`config.mk`:
```
export PLATFORM = asap7
export DESIGN_NAME = pipe_ctrl_flat
export DESIGN_NICKNAME = d
export VERILOG_FILES = /design/src/rtl/pipe_ctrl_if.sv /design/src/rtl/pipe_ctrl.sv /design/src/flat_wrapper.sv
export SDC_FILE = /design/constraint.sdc
export NUM_CORES = 1
export LEC_CHECK = 0
export ABC_AREA = 1
export BUFFER_PORTS_ARGS = -buffer_cell BUFx2_ASAP7_75t_R
export CAP_MARGIN = 25
export CORE_MARGIN = 1
export CORE_UTILIZATION = 49
export CORNER = BC
export DETAILED_ROUTE_END_ITERATION = 16
export PLACE_DENSITY_LB_ADDON = 0.25
export SETUP_SLACK_MARGIN = 40.0
export SLEW_MARGIN = 30
export SYNTH_ARGS = -nofsm -noshare
export SYNTH_HDL_FRONTEND = slang
export SYNTH_SLANG_ARGS = --single-unit
```
`constraint.sdc`:
```
# times in ps, capacitances in fF
create_clock -name clk -period 200 [get_ports clk]
set_clock_uncertainty 10 [all_clocks]
set_input_delay 0 -clock clk [delete_from_list [all_inputs] [get_ports clk]]
set_output_delay 0 -clock clk [all_outputs]
set_load 1 [all_outputs]
```
`src/rtl/pipe_ctrl_if.sv`:
```
// Hazard/handshake bundle between the pipeline datapath and pipe_ctrl.
// master = datapath side (drives hazard info), slave = controller side.
interface pipe_ctrl_if;
  logic [4:0]  ifid_rs;
  logic [4:0]  ifid_rt;
  logic        idex_memR;
  logic [4:0]  idex_rt;
  logic        exmem_pcSel;
  logic        exmem_memR;
  logic        exmem_memW;
  logic        mem_ready;

  logic        pc_we;
  logic        ifid_we;
  logic        idex_we;
  logic        exmem_we;
  logic        memwb_we;
  logic        ifid_flush;
  logic        idex_flush;
  logic        exmem_flush;
  logic        memwb_flush;
  logic        timeout;
  logic [15:0] stall_cnt;

  modport master (
    output ifid_rs, ifid_rt, idex_memR, idex_rt,
           exmem_pcSel, exmem_memR, exmem_memW, mem_ready,
    input  pc_we, ifid_we, idex_we, exmem_we, memwb_we,
           ifid_flush, idex_flush, exmem_flush, memwb_flush,
           timeout, stall_cnt
  );

  modport slave (
    input  ifid_rs, ifid_rt, idex_memR, idex_rt,
           exmem_pcSel, exmem_memR, exmem_memW, mem_ready,
    output pc_we, ifid_we, idex_we, exmem_we, memwb_we,
           ifid_flush, idex_flush, exmem_flush, memwb_flush,
           timeout, stall_cnt
  );
endinterface

```
`src/rtl/pipe_ctrl.sv`:
```
// Five-stage pipeline hazard controller: load-use bubbles, branch flushes and
// data-memory wait states. Memory-wait support is built only with PIPE_CTRL_MEM_WAIT_EN.
module pipe_ctrl #(
  parameter int TIMEOUT = 16
) (
  input  logic       clk,
  input  logic       rst,
  pipe_ctrl_if.slave bus
);

  typedef enum logic {
    RUN     = 1'b0,
    MEMWAIT = 1'b1
  } state_t;

  typedef enum logic [2:0] {
    M_RESET,
    M_NORMAL,
    M_BRANCH,
    M_LOAD_USE,
    M_MEM_STALL,
    M_ABORT
  } mode_t;

  state_t      state;
  state_t      state_nxt;
  mode_t       mode;
  mode_t       run_mode;
  logic        load_use;
  logic        mem_busy;
  logic [4:0]  we_vec;
  logic [3:0]  flush_vec;
  logic [15:0] stall_cnt;

  function automatic logic [15:0] sat_inc16(input logic [15:0] v);
    return (v == 16'hFFFF) ? v : v + 16'd1;
  endfunction

  assign load_use = bus.idex_memR & (bus.idex_rt != 5'd0) &
                    ((bus.idex_rt == bus.ifid_rs) | (bus.idex_rt == bus.ifid_rt));

  // Branch redirect dominates a load-use match: the dependent instruction is squashed anyway.
  assign run_mode = bus.exmem_pcSel ? M_BRANCH :
                    load_use        ? M_LOAD_USE : M_NORMAL;

`ifdef PIPE_CTRL_MEM_WAIT_EN
  localparam logic [7:0] WAIT_LAST = 8'(TIMEOUT - 1);

  logic [7:0] wait_cnt;
  logic       timeout_q;

  assign mem_busy = (bus.exmem_memR | bus.exmem_memW) & ~bus.mem_ready;
`else
  logic unused_mem;

  assign mem_busy   = 1'b0;
  assign unused_mem = bus.mem_ready ^ bus.exmem_memR ^ bus.exmem_memW;
`endif

  always_comb begin
    mode      = M_NORMAL;
    state_nxt = RUN;
    if (!rst) begin
      mode = M_RESET;
    end else begin
      case (state)
`ifdef PIPE_CTRL_MEM_WAIT_EN
        MEMWAIT: begin
          if (bus.mem_ready) begin
            mode = run_mode;
          end else if (wait_cnt == WAIT_LAST) begin
            mode = M_ABORT;
          end else begin
            mode      = M_MEM_STALL;
            state_nxt = MEMWAIT;
          end
        end
`endif
        default: begin
          if (mem_busy) begin
            mode      = M_MEM_STALL;
            state_nxt = MEMWAIT;
          end else begin
            mode = run_mode;
          end
        end
      endcase
    end
  end

  // we_vec = {pc, ifid, idex, exmem, memwb}; flush_vec = {ifid, idex, exmem, memwb}
  always_comb begin
    we_vec    = 5'b11111;
    flush_vec = 4'b0000;
    case (mode)
      M_RESET: begin
        we_vec    = 5'b00000;
        flush_vec = 4'b1111;
      end
      M_BRANCH:    flush_vec = 4'b1110;
      M_LOAD_USE: begin
        we_vec    = 5'b00111;
        flush_vec = 4'b0100;
      end
      M_MEM_STALL: begin
        we_vec    = 5'b00000;
        flush_vec = 4'b0001;
      end
      M_ABORT:     flush_vec = 4'b0010;
      default: begin
        we_vec    = 5'b11111;
        flush_vec = 4'b0000;
      end
    endcase
  end

  always_ff @(posedge clk or negedge rst) begin
    if (!rst) begin
      state     <= RUN;
      stall_cnt <= 16'd0;
    end else begin
      state <= state_nxt;
      if (we_vec != 5'b11111) begin
        stall_cnt <= sat_inc16(stall_cnt);
      end
    end
  end

`ifdef PIPE_CTRL_MEM_WAIT_EN
  // Counter restarts from 0 on every RUN->MEMWAIT entry.
  always_ff @(posedge clk or negedge rst) begin
    if (!rst) begin
      wait_cnt  <= 8'd0;
      timeout_q <= 1'b0;
    end else begin
      if (state_nxt == MEMWAIT) begin
        wait_cnt <= (state == MEMWAIT) ? wait_cnt + 8'd1 : 8'd0;
      end else begin
        wait_cnt <= 8'd0;
      end
      if (mode == M_ABORT) begin
        timeout_q <= 1'b1;
      end
    end
  end

  assign bus.timeout = timeout_q;
`else
  assign bus.timeout = 1'b0;
`endif

  assign bus.pc_we       = we_vec[4];
  assign bus.ifid_we     = we_vec[3];
  assign bus.idex_we     = we_vec[2];
  assign bus.exmem_we    = we_vec[1];
  assign bus.memwb_we    = we_vec[0];
  assign bus.ifid_flush  = flush_vec[3];
  assign bus.idex_flush  = flush_vec[2];
  assign bus.exmem_flush = flush_vec[1];
  assign bus.memwb_flush = flush_vec[0];
  assign bus.stall_cnt   = stall_cnt;

endmodule

```
`src/flat_wrapper.sv`:
```
// flat-port wrapper written by rule: the top's interface ports become plain ports
module pipe_ctrl_flat 
#(
  parameter int TIMEOUT = 16
)
  (clk, rst, bus_ifid_rs, bus_ifid_rt, bus_idex_memR, bus_idex_rt, bus_exmem_pcSel, bus_exmem_memR, bus_exmem_memW, bus_mem_ready, bus_pc_we, bus_ifid_we, bus_idex_we, bus_exmem_we, bus_memwb_we, bus_ifid_flush, bus_idex_flush, bus_exmem_flush, bus_memwb_flush, bus_timeout, bus_stall_cnt);
  pipe_ctrl_if bus_i ();
  input  logic clk;
  input  logic rst;
  input wire logic [$bits(bus_i.ifid_rs)-1:0] bus_ifid_rs;
  input wire logic [$bits(bus_i.ifid_rt)-1:0] bus_ifid_rt;
  input wire logic [$bits(bus_i.idex_memR)-1:0] bus_idex_memR;
  input wire logic [$bits(bus_i.idex_rt)-1:0] bus_idex_rt;
  input wire logic [$bits(bus_i.exmem_pcSel)-1:0] bus_exmem_pcSel;
  input wire logic [$bits(bus_i.exmem_memR)-1:0] bus_exmem_memR;
  input wire logic [$bits(bus_i.exmem_memW)-1:0] bus_exmem_memW;
  input wire logic [$bits(bus_i.mem_ready)-1:0] bus_mem_ready;
  output wire logic [$bits(bus_i.pc_we)-1:0] bus_pc_we;
  output wire logic [$bits(bus_i.ifid_we)-1:0] bus_ifid_we;
  output wire logic [$bits(bus_i.idex_we)-1:0] bus_idex_we;
  output wire logic [$bits(bus_i.exmem_we)-1:0] bus_exmem_we;
  output wire logic [$bits(bus_i.memwb_we)-1:0] bus_memwb_we;
  output wire logic [$bits(bus_i.ifid_flush)-1:0] bus_ifid_flush;
  output wire logic [$bits(bus_i.idex_flush)-1:0] bus_idex_flush;
  output wire logic [$bits(bus_i.exmem_flush)-1:0] bus_exmem_flush;
  output wire logic [$bits(bus_i.memwb_flush)-1:0] bus_memwb_flush;
  output wire logic [$bits(bus_i.timeout)-1:0] bus_timeout;
  output wire logic [$bits(bus_i.stall_cnt)-1:0] bus_stall_cnt;
  assign bus_i.ifid_rs = bus_ifid_rs;
  assign bus_i.ifid_rt = bus_ifid_rt;
  assign bus_i.idex_memR = bus_idex_memR;
  assign bus_i.idex_rt = bus_idex_rt;
  assign bus_i.exmem_pcSel = bus_exmem_pcSel;
  assign bus_i.exmem_memR = bus_exmem_memR;
  assign bus_i.exmem_memW = bus_exmem_memW;
  assign bus_i.mem_ready = bus_mem_ready;
  assign bus_pc_we = bus_i.pc_we;
  assign bus_ifid_we = bus_i.ifid_we;
  assign bus_idex_we = bus_i.idex_we;
  assign bus_exmem_we = bus_i.exmem_we;
  assign bus_memwb_we = bus_i.memwb_we;
  assign bus_ifid_flush = bus_i.ifid_flush;
  assign bus_idex_flush = bus_i.idex_flush;
  assign bus_exmem_flush = bus_i.exmem_flush;
  assign bus_memwb_flush = bus_i.memwb_flush;
  assign bus_timeout = bus_i.timeout;
  assign bus_stall_cnt = bus_i.stall_cnt;
  pipe_ctrl #(.TIMEOUT(TIMEOUT)) u_core (.clk(clk), .rst(rst), .bus(bus_i));
endmodule
```
* Yosys cells after proc, flatten, opt, wreduce, memory -nomap -nowiden
Index checks and enable logic that the tools add are counted. Widths: inputs -> output; s select.
Word-level totals: register bits 16
Cells by class: reductions and logical operators 4, mux-type cells 5, eq/ne operators 8, add/sub/neg operators 1, bitwise logic cells 4
Operators by type and width (number):
- $pmux 4 s5 | 1
- $add 16x1->16 const B | 1
- $eq 16x16->1 const B | 1
- $eq 5x5->1 | 2
- $pmux 5 s2 | 1
- $eq 3x2->1 const B | 2
- $eq 3x3->1 const B | 2
- $mux 3 | 2
- $ne 5x5->1 const B | 1
- $reduce_bool 5->1 | 1
- $logic_not 3->1 | 1
- $and 1x1->1 | 2
- $mux 2 | 1
- $reduce_and 2->1 | 1
- $reduce_or 2->1 | 1
- $not 1->1 | 1
- $or 1x1->1 | 1

* Logic depth before layout (Yosys ltp)
Gate-level depths: netlist (run 1).
depth in word-level cells 11, depth in mapped cells 10

* Worst setup path before layout (run 1)
No wires, ideal clock.
kind reg2reg, from register u_core.stall_cnt[0], in the netlist u_core.bus.stall_cnt[0], to register u_core.stall_cnt[1], in the netlist u_core.bus.stall_cnt[1], data arrival time 183.3 ps, clock period less this slack 208.3 ps, stages on the path, launching flop included 10, setup time 14.9 ps, path slack -8.3 ps, required time 175.1 ps, buffers on the path 2, cell sequence DFFASRHQNx1 > NOR2x2 > AND2x2 > AND3x2 > AND2x4 > BUFx12f > INVx8 > BUFx12f > NAND3x1 > NAND2x2
On the way: longest elaborated chain between the ends 3
Ends and longest elaborated chain:
- start, declared | RTL line pipe_ctrl.sv:33 | logic [15:0] stall_cnt;
- start signal, assigned | RTL line pipe_ctrl.sv:124 | stall_cnt <= sat_inc16(stall_cnt);
- parallel branches: the longest is 3 deep, another holds $add 16x1->16
Several ways; the timed one is not identified. A chain may end at the register's enable or synchronous reset.

* Worst setup path in the final report (run 1)
from register u_core.stall_cnt[4], in the netlist u_core.bus.stall_cnt[4], to register u_core.stall_cnt[1], in the netlist u_core.bus.stall_cnt[1]
On the way: longest elaborated chain between the ends 3
Ends and longest elaborated chain:
- $eq 16x16->1 | RTL line pipe_ctrl.sv:36 | return (v == 16'hFFFF) ? v : v + 16'd1;
- $not 1->1 (no source line)
- $reduce_and 2->1 (no source line)
Every way passes these cells.

==> out/summary.txt, run 1 <==
post-DR vias/cell = 5.28
maximum clock path buffer count = 2
Final Hold Vio Count = 0
most frequent CP cell = NOR2x1
critical path arrival = 208 ps
Critical Path Start Type = register
post-synthesis register bit count = 16
Avg Inst Size Synth = 0.140 sq um
# clock sinks = 16
Final GP Congestion = 0.515
min-delay worst type = input pin to async pin
number of max-cap violations = 0
slowest CP cell = DFFASRHQNx1
path depth of the worst reg2reg path = 8
WL M3 = 210 um
H-tree levels = 1
Final Power = 445 uW
Worst setup EP type = register
total CTS buffers = 3
max incr delay on CP = 49 ps
Final min period = 198 ps
row count = 25
Reg clk slew, reported paths = 22 ps
Max Freq = 5040 MHz
GR Overflow Total = 0
R2R setup slack = 2 ps
Synth top area share = 0.256
reg2reg start = u_core.bus.stall_cnt[4]
endpoints failing setup = 0
Clk Latency, worst-skew pair = 33 ps
Die H = 8.96 um
final wirelength = 422 um
commonest non-fill, non-tap cell in the layout = BUFx2
max-slew violation count = 0
post-synthesis sequential area ratio = 0.256
mapped cell area = 23.7 sq um
Distinct cells, synth = 28
Max FO, Critical Path = 8
most frequent cells in the layout = BUFx2, BUFx3, OAI21x1
fraction of layout cells with a size suffix above 1 = 0.488
Final ANT Viol Nets = 0
Remaining DRCs = 0
core area = 46.7 sq um
clock root buffer master = BUFx2
nets@finish = 275
Layout area overhead = 30.7%
relative slew slack = 0.890
die width = 8.96 um
synth top area cells = DFFASRHQNx1, NAND3x1, XOR2x2, OAI21x1, NAND2x1
1st-pass router iterations = 3
Synth Warn # = 1
most area-hungry cell type in the Yosys netlist = DFFASRHQNx1
DP Wirelength = 336 um
PD cells = 14300 nW/um^2
Worst-Margin Slew = 35.3 ps
wire length on M4 = 39 um
Starting Density = 0.508
I/O Pins = 48
Critical Path Stages = 8
Biggest register = u_core.bus.stall_cnt
Die ar. = 80.2 sq um
final worst-path cycle share = 0.992
Leakage = 0.0197 uW
worst reg2reg endpoint = u_core.bus.stall_cnt[1]
M2 WL = 151 um
asr flop ratio synth = 1.00
DR iter-0 viols = 1
global-route wire length before repair = 707 um
number of global-route vias before repair = 1681
critical path, cell by cell = NOR2x1, NAND2x1, NOR2x1, AND3x4, AND2x6, BUFx12f, OAI21x1, NAND2x2
CTS tree = done
Syn Inst Count = 170
count of input and output buffers = 43
outcome = completed
Vias = 1596
Layout Cells excl Fill = 302
fill cell count = 273
cell family with the largest share of critical-path delay = simple AND/OR/NAND/NOR gates
WS Path Type = register to register
Worst Path Buf+Inv = 1
unrepaired setup endpoints after global routing = yes
maximum vdd drop = 3.52 mV
main flop type after synthesis = DFFASRHQNx1
Critical Path RT = 210 ps
largest net degree at the start of global routing = 18
placed cells = 285
wire per inst = 1.40 um
biggest regs = u_core.bus.stall_cnt x16
number of flip-flops in the largest register = 16
Final Core Density = 0.664
Ant. Diodes = 0
GRT Util Overall = 0.0699
==> cells in the mapped netlist (4+ instances only) <==
cell type    instances
AND3x1               4
AOI21x1              4
BUFx12f              4
BUFx2                6
DFFASRHQNx1         16
INVx1               16
INVx2                7
NAND2x1             16
NAND2x2              9
NAND3x1             16
NOR2x1              15
OAI21x1             17
XNOR2x1              4
XOR2x2              16
==> layout make-up <==
class / instances / area (sq um) / area share
timing repair buffer: 74 / 6.21 / 0.200
inverter: 24 / 1.25 / 0.0405
timing repair inverter: 1 / 0.117 / 0.00376
tap: 50 / 1.46 / 0.0470
sequential: 16 / 6.07 / 0.196
multi-input combinational: 116 / 14.8 / 0.476
tie: 17 / 0.744 / 0.0240
clock buffer: 4 / 0.394 / 0.0127
==> cells by family (layout without fill, tap and decap cells) <==
| logic type | count (synthesis) | count (layout) | share of synthesized area |
|---|---|---|---|
| other | 2 | 17 | 0.00369 |
| buffers and inverters | 36 | 103 | 0.127 |
| AOI/OAI and AO/OA | 24 | 24 | 0.115 |
| and+or+nand+nor | 69 | 69 | 0.341 |
| DFF | 16 | 16 | 0.256 |
| xor gates and xnor gates | 23 | 23 | 0.158 |
==> timing repair <==
item,4_1_cts,5_1_grt
setup endpoints to repair,15,16
hold buffers,5,0
pin swaps,14,5
endpoints found under the hold margin,32,0
cloned,1,0
setup buffers,5,2
gates resized for setup,8,1
==> metrics by stage <==
step           setup TNS, ps  setup slack (ps)  hold WS [ps]  area [sq um]
3_3_place_gp               0              6.50         -4.80          29.1
4_1_cts                    0              3.67          3.08          30.8
2_1_floorplan          -26.0             -2.94         -26.9          24.4
5_1_grt                -25.4             -3.55          3.83          31.0
3_5_place_dp               0              6.03         -5.35          29.1
6_report                   0              1.56          4.08          31.0
==> worst max path at each step <==
stage                            startpoint                        to  slack, ps
floorplan           u_core.bus.stall_cnt[0]   u_core.bus.stall_cnt[0]         -3
global placement    u_core.bus.stall_cnt[4]   u_core.bus.stall_cnt[0]          6
detailed placement  u_core.bus.stall_cnt[3]   u_core.bus.stall_cnt[0]          6
CTS                 u_core.bus.stall_cnt[4]  u_core.bus.stall_cnt[13]          4
global route        u_core.bus.stall_cnt[4]   u_core.bus.stall_cnt[1]         -4
finish              u_core.bus.stall_cnt[4]   u_core.bus.stall_cnt[1]          2
==> worst register-to-register path: stages, from the launching register on <==
cell	delay [ps]
DFFASRHQNx1	49
NOR2x1	14
NAND2x1	11
NOR2x1	14
AND3x4	22
AND2x6	24
BUFx12f	21
OAI21x1	10
NAND2x2	11
==> per-layer routing <==
metal  vias to the layer above  track usage  share of wire
M1                         659            -              -
M2                         833        0.143           0.36
M3                          74        0.147           0.50
M4                          30       0.0262          0.092
M5                           0       0.0231          0.050
M6                           0            0              0
M7                           -            0              0
==> power breakdown <==
part | leakage, uW | internal [uW] | total, uW | switching, uW
logic | 0.0177 | 123 | 242 | 119
registers | 0.00166 | 105 | 119 | 14.8
clock network | 0.000283 | 42.7 | 82.9 | 40.2
total | 0.0197 | 270 | 445 | 175
Power figures use the tool's default switching activity.
==> run 2: changes to the inputs <==
- SETUP_SLACK_MARGIN: 40.0 -> 10.0
==> out/summary.txt, run 2 (synthesis results as in run 1) <==
total CTS buffers = 3 (unchanged)
Worst Path Buf+Inv = 1 (unchanged)
post-DR vias/cell = 5.40 (+2.1%)
fraction of layout cells with a size suffix above 1 = 0.490 (+0.00202)
commonest non-fill, non-tap cell in the layout = BUFx2
count of input and output buffers = 43 (unchanged)
Worst setup EP type = register
min-delay worst type = input pin to async pin
critical path arrival = 203 ps (-5 ps)
# clock sinks = 16 (unchanged)
Die H = 8.96 um (unchanged)
number of global-route vias before repair = 1729 (+2.9%)
Final ANT Viol Nets = 0 (unchanged)
part of the power in registers = 0.280 (+0.011)
wire per inst = 1.38 um (-1.0%)
PD cells = 13700 nW/um^2 (-4.8%)
Int Power = 250 uW (-7.3%)
Critical Path RT = 210 ps (about the same)
max incr delay on CP = 46 ps (-3 ps)
Remaining DRCs = 0 (unchanged)
Max Freq = 5180 MHz (+2.7%)
max-slew violation count = 0 (unchanged)
Layout area overhead = 30.8% (about the same)
cell family with the largest share of critical-path delay = simple AND/OR/NAND/NOR gates
1st-pass router iterations = 2 (-1)
I/O Pins = 48 (unchanged)
H-tree levels = 1 (unchanged)
final worst-path cycle share = 0.966 (-0.0261)
row count = 25 (unchanged)
Final GP Congestion = 0.510 (-0.97%)
unrepaired setup endpoints after global routing = yes
relative slew slack = 0.900 (+0.0108)
slowest CP cell = DFFASRHQNx1
Die ar. = 80.2 sq um (unchanged)
die width = 8.96 um (unchanged)
Final min period = 193 ps (-5.22 ps)
core area = 46.7 sq um (unchanged)
final wirelength = 419 um (-0.71%)
biggest regs = u_core.bus.stall_cnt x16
endpoints failing setup = 0 (unchanged)
maximum vdd drop = 4.53 mV (+29%)
WS Path Type = register to register
CTS tree = done
outcome = completed
maximum clock path buffer count = 2 (unchanged)
Final Hold Vio Count = 0 (unchanged)
GRT Util Overall = 0.0699 (about the same)
Comb pwr share = 0.581 (+0.036)
Starting Density = 0.508 (unchanged)
global-route wire length before repair = 714 um (+0.99%)
Reg clk slew, reported paths = 21 ps (about the same)
largest net degree at the start of global routing = 18 (unchanged)
Vias = 1635 (+2.4%)
Final Core Density = 0.665 (about the same)
Psw = 173 uW (-0.83%)
Max FO, Critical Path = 7 (-1)
most frequent cells in the layout = BUFx2, BUFx3, OAI21x1
TNS Setup = 0 ps (unchanged)
DR iter-0 viols = 16 (+15)
critical path, cell by cell = NOR2x1, NAND2x1, NOR2x1, AND3x4, AND2x6, INVx6, NAND3x1, NAND2x1
Clk Latency, worst-skew pair = 32 ps (about the same)
GR Overflow Total = 0 (unchanged)
switching share of power = 0.409 (+0.0162)
clock share of power = 0.139 (-0.048)
Worst-Margin Slew = 31.9 ps (-3.44 ps)
Critical Path Start Type = register
number of max-cap violations = 0 (unchanged)
Ant. Diodes = 0 (unchanged)
nets@finish = 277 (+0.73%)
Leakage = 0.0200 uW (+1.7%)
clock root buffer master = BUFx2
number of flip-flops in the largest register = 16 (unchanged)
DP Wirelength = 331 um (-1.4%)
Biggest register = u_core.bus.stall_cnt
run 2: area by class of cell:
cell class                 count  area (sq um)
sequential                    16          6.07
timing repair buffer          76          6.42
inverter                      24          1.25
tie                           17         0.744
clock buffer                   3         0.219
fill                         286          15.6
tap                           50          1.46
multi-input combinational    116          14.8
timing repair inverter         1         0.117
run 2: final timing paths:
check	start	endpoint	slack [ps]	depth (start not counted)
max	u_core.bus.stall_cnt[3]	u_core.bus.stall_cnt[11]	7	8
max reg2reg	u_core.bus.stall_cnt[3]	u_core.bus.stall_cnt[11]	7	8
min	rst	u_core.bus.stall_cnt[15]	4	5
max in group asynchronous	rst	u_core.bus.stall_cnt[2]	133	6
min reg2reg	u_core.bus.stall_cnt[14]	u_core.bus.stall_cnt[14]	30	1
min in group clk	bus_exmem_pcSel	u_core.bus.stall_cnt[14]	8	6
run 2: through the flow:
stage               cells  hold WS, ps  instance area, sq um  worst slack, ps  total power (uW)
CTS                   301         4.94                  30.9             6.78               425
global placement      283        -5.33                  29.0             5.08               354
detailed placement    283        -5.36                  29.0             4.05               357
floorplan             185        -26.9                  24.4            -2.94               290
global route          303         6.35                  31.0             1.40               439
finish                303         4.42                  31.0             6.78               424
run 2: power groups by stage:
stage               logic, uW  registers [uW]  clock network (uW)
floorplan                 165             125                   0
global placement          232             123                   0
detailed placement        234             123                   0
CTS                       247             119                59.1
global route              257             119                62.7
finish                    246             119                58.8
run 2: repair_timing:
item                       4_1_cts  5_1_grt
resized for setup                9        0
hold endpoints to repair        25        0
setup endpoints to repair       14       15
hold buffers                     5        0
pin swaps                       22        4
cloned                           1        0
setup buffers                    9        2
run 2: worst min-delay path, cell delays in order:
cell	delay [ps]
BUFx2	10
BUFx2	11
BUFx2	11
BUFx2	16
BUFx2	22
run 2: layer usage:
metal  wire length (um)  GRT usage
M2                  144      0.144
M3                  211      0.146
M4                   38     0.0236
M5                   23     0.0253
M6                    0          0
M7                    0          0
==> run 3: changes to the inputs <==
- HOLD_SLACK_MARGIN: not set -> 5.0
==> out/summary.txt, run 3 (synthesis results as in run 1) <==
Ant. Diodes = 0 (unchanged)
Worst Path Buf+Inv = 1 (unchanged)
Final GP Congestion = 0.510 (unchanged)
R2R setup slack = 7 ps (about the same)
worst reg2reg endpoint = u_core.bus.stall_cnt[11]
number of flip-flops in the largest register = 16 (unchanged)
nets@finish = 278 (+0.36%)
Max FO, Critical Path = 7 (unchanged)
post-DR vias/cell = 5.38 (-0.21%)
Min-Delay Startpoint = bus_exmem_pcSel
final wirelength = 421 um (+0.48%)
global-route wire length before repair = 717 um (+0.42%)
Clk Latency, worst-skew pair = 32 ps (about the same)
Worst setup EP type = register
critical path arrival = 203 ps (about the same)
switching share of power = 0.409 (about the same)
Leakage = 0.0201 uW (+0.22%)
biggest regs = u_core.bus.stall_cnt x16
reg2reg start = u_core.bus.stall_cnt[3]
outcome = completed
commonest non-fill, non-tap cell in the layout = BUFx2
# clock sinks = 16 (unchanged)
Reg clk slew, reported paths = 21 ps (about the same)
multi-input logic area = 14.8 sq um (unchanged)
Worst-Margin Slew = 31.9 ps (unchanged)
die width = 8.96 um (unchanged)
relative slew slack = 0.900 (unchanged)
final worst-path cycle share = 0.967 (about the same)
slowest CP cell = DFFASRHQNx1
PD cells = 13600 nW/um^2 (-0.12%)
path depth of the worst reg2reg path = 8 (unchanged)
Die H = 8.96 um (unchanged)
Die ar. = 80.2 sq um (unchanged)
placed cells = 283 (unchanged)
fill cell count = 286 (unchanged)
most frequent cells in the layout = BUFx2, BUFx3, OAI21x1
min-delay worst type = input pin to register
Int Power = 251 uW (+0.13%)
CTS tree = done
wire length on M4 = 36 um (-5.3%)
Hold EP = u_core.bus.stall_cnt[14]
WS Path Type = register to register
max incr delay on CP = 46 ps (about the same)
Sequential Area = 6.07 sq um (unchanged)
number of max-cap violations = 0 (unchanged)
Max Freq = 5170 MHz (about the same)
DP Wirelength = 331 um (unchanged)
part of the power in registers = 0.280 (about the same)
hold slack = 8.10 ps (+3.68 ps)
clock share of power = 0.139 (about the same)
WL M3 = 213 um (+0.95%)
core area = 46.7 sq um (unchanged)
Comb pwr share = 0.581 (about the same)
Psw = 173 uW (about the same)
Remaining DRCs = 0 (unchanged)
M2 WL = 146 um (+1.4%)
I/O Pins = 48 (unchanged)
GRT Util Overall = 0.0702 (+0.000277)
max-slew violation count = 0 (unchanged)
count of input and output buffers = 43 (unchanged)
total CTS buffers = 3 (unchanged)
Final min period = 193 ps (+0.0980 ps)
Critical Path RT = 210 ps (about the same)
unrepaired setup endpoints after global routing = yes
worst hold path depth = 6
Starting Density = 0.508 (unchanged)
Layout Cells excl Fill = 304 (+0.33%)
number of global-route vias before repair = 1735 (+0.35%)
Vias = 1637 (+0.12%)
Final ANT Viol Nets = 0 (unchanged)
row count = 25 (unchanged)
critical path, cell by cell = NOR2x1, NAND2x1, NOR2x1, AND3x4, AND2x6, INVx6, NAND3x1, NAND2x1
clock root buffer master = BUFx2
DR iter-0 viols = 16 (unchanged)
Final Hold Vio Count = 0 (unchanged)
1st-pass router iterations = 2 (unchanged)
maximum clock path buffer count = 2 (unchanged)
maximum vdd drop = 4.54 mV (+0.14%)
wire per inst = 1.38 um (+0.15%)
endpoints failing setup = 0 (unchanged)
largest net degree at the start of global routing = 18 (unchanged)
cell family with the largest share of critical-path delay = simple AND/OR/NAND/NOR gates
fraction of layout cells with a size suffix above 1 = 0.492 (+0.00201)
Layout area overhead = 31.1%
Biggest register = u_core.bus.stall_cnt
GR Overflow Total = 0 (unchanged)
Critical Path Start Type = register
H-tree levels = 1 (unchanged)
[run 3: layout make-up]
type | instances | share of cell area
tap | 50 | 0.0469
clock buffer | 3 | 0.00703
multi-input combinational | 116 | 0.474
timing repair buffer | 77 | 0.209
inverter | 24 | 0.0403
sequential | 16 | 0.195
tie | 17 | 0.0239
timing repair inverter | 1 | 0.00375
[run 3: worst max path at each step]
| stage | from | to | cells after the start |
|---|---|---|---|
| after global routing | u_core.bus.stall_cnt[4] | u_core.bus.stall_cnt[0] | 8 |
| after floorplan | u_core.bus.stall_cnt[0] | u_core.bus.stall_cnt[0] | 8 |
| after CTS | u_core.bus.stall_cnt[12] | u_core.bus.stall_cnt[4] | 7 |
| final | u_core.bus.stall_cnt[3] | u_core.bus.stall_cnt[11] | 8 |
| after detailed placement | u_core.bus.stall_cnt[3] | u_core.bus.stall_cnt[12] | 8 |
| after global placement | u_core.bus.stall_cnt[3] | u_core.bus.stall_cnt[13] | 8 |
[run 3: power groups by stage]
stage	clock [uW]	sequential, uW	combinational, uW
detailed placement	0	123	234
CTS	59.1	119	247
global placement	0	123	232
finish	58.9	119	246
floorplan	0	125	165
global route	62.7	119	257
[run 3: through the flow]
step	power, uW	setup TNS [ps]	setup WS [ps]	utilization	instance area (sq um)
floorplan	290	-26.0	-2.94	-	24.4
global placement	354	0	5.08	0.622	29.0
detailed placement	357	0	4.05	0.622	29.0
CTS	425	0	6.78	0.663	30.9
global route	439	0	1.40	0.667	31.1
finish	424	0	6.69	0.667	31.1
[run 3: routing by layer]
| layer | global-route usage | part of all wire | vias up |
|---|---|---|---|
| M1 | - | - | 665 |
| M2 | 0.144 | 0.35 | 856 |
| M3 | 0.147 | 0.51 | 87 |
| M4 | 0.0236 | 0.086 | 29 |
| M5 | 0.0253 | 0.055 | 0 |
| M6 | 0 | 0 | 0 |
| M7 | 0 | 0 | - |
[run 3: worst min-delay path, stage by stage]
cell and delay (ps):
BUFx2 10, BUFx2 13, OAI21x1 7, BUFx6f 18, NAND2x1 10, OAI21x1 6
[run 3: repair_timing]
action / CTS / global route
setup buffers: 9 / 2
endpoints found under the setup margin: 14 / 15
endpoints found under the hold margin: 32 / 0
pin swaps: 22 / 4
hold buffers: 6 / 0
cloned: 1 / 0
gates resized for setup: 9 / 0
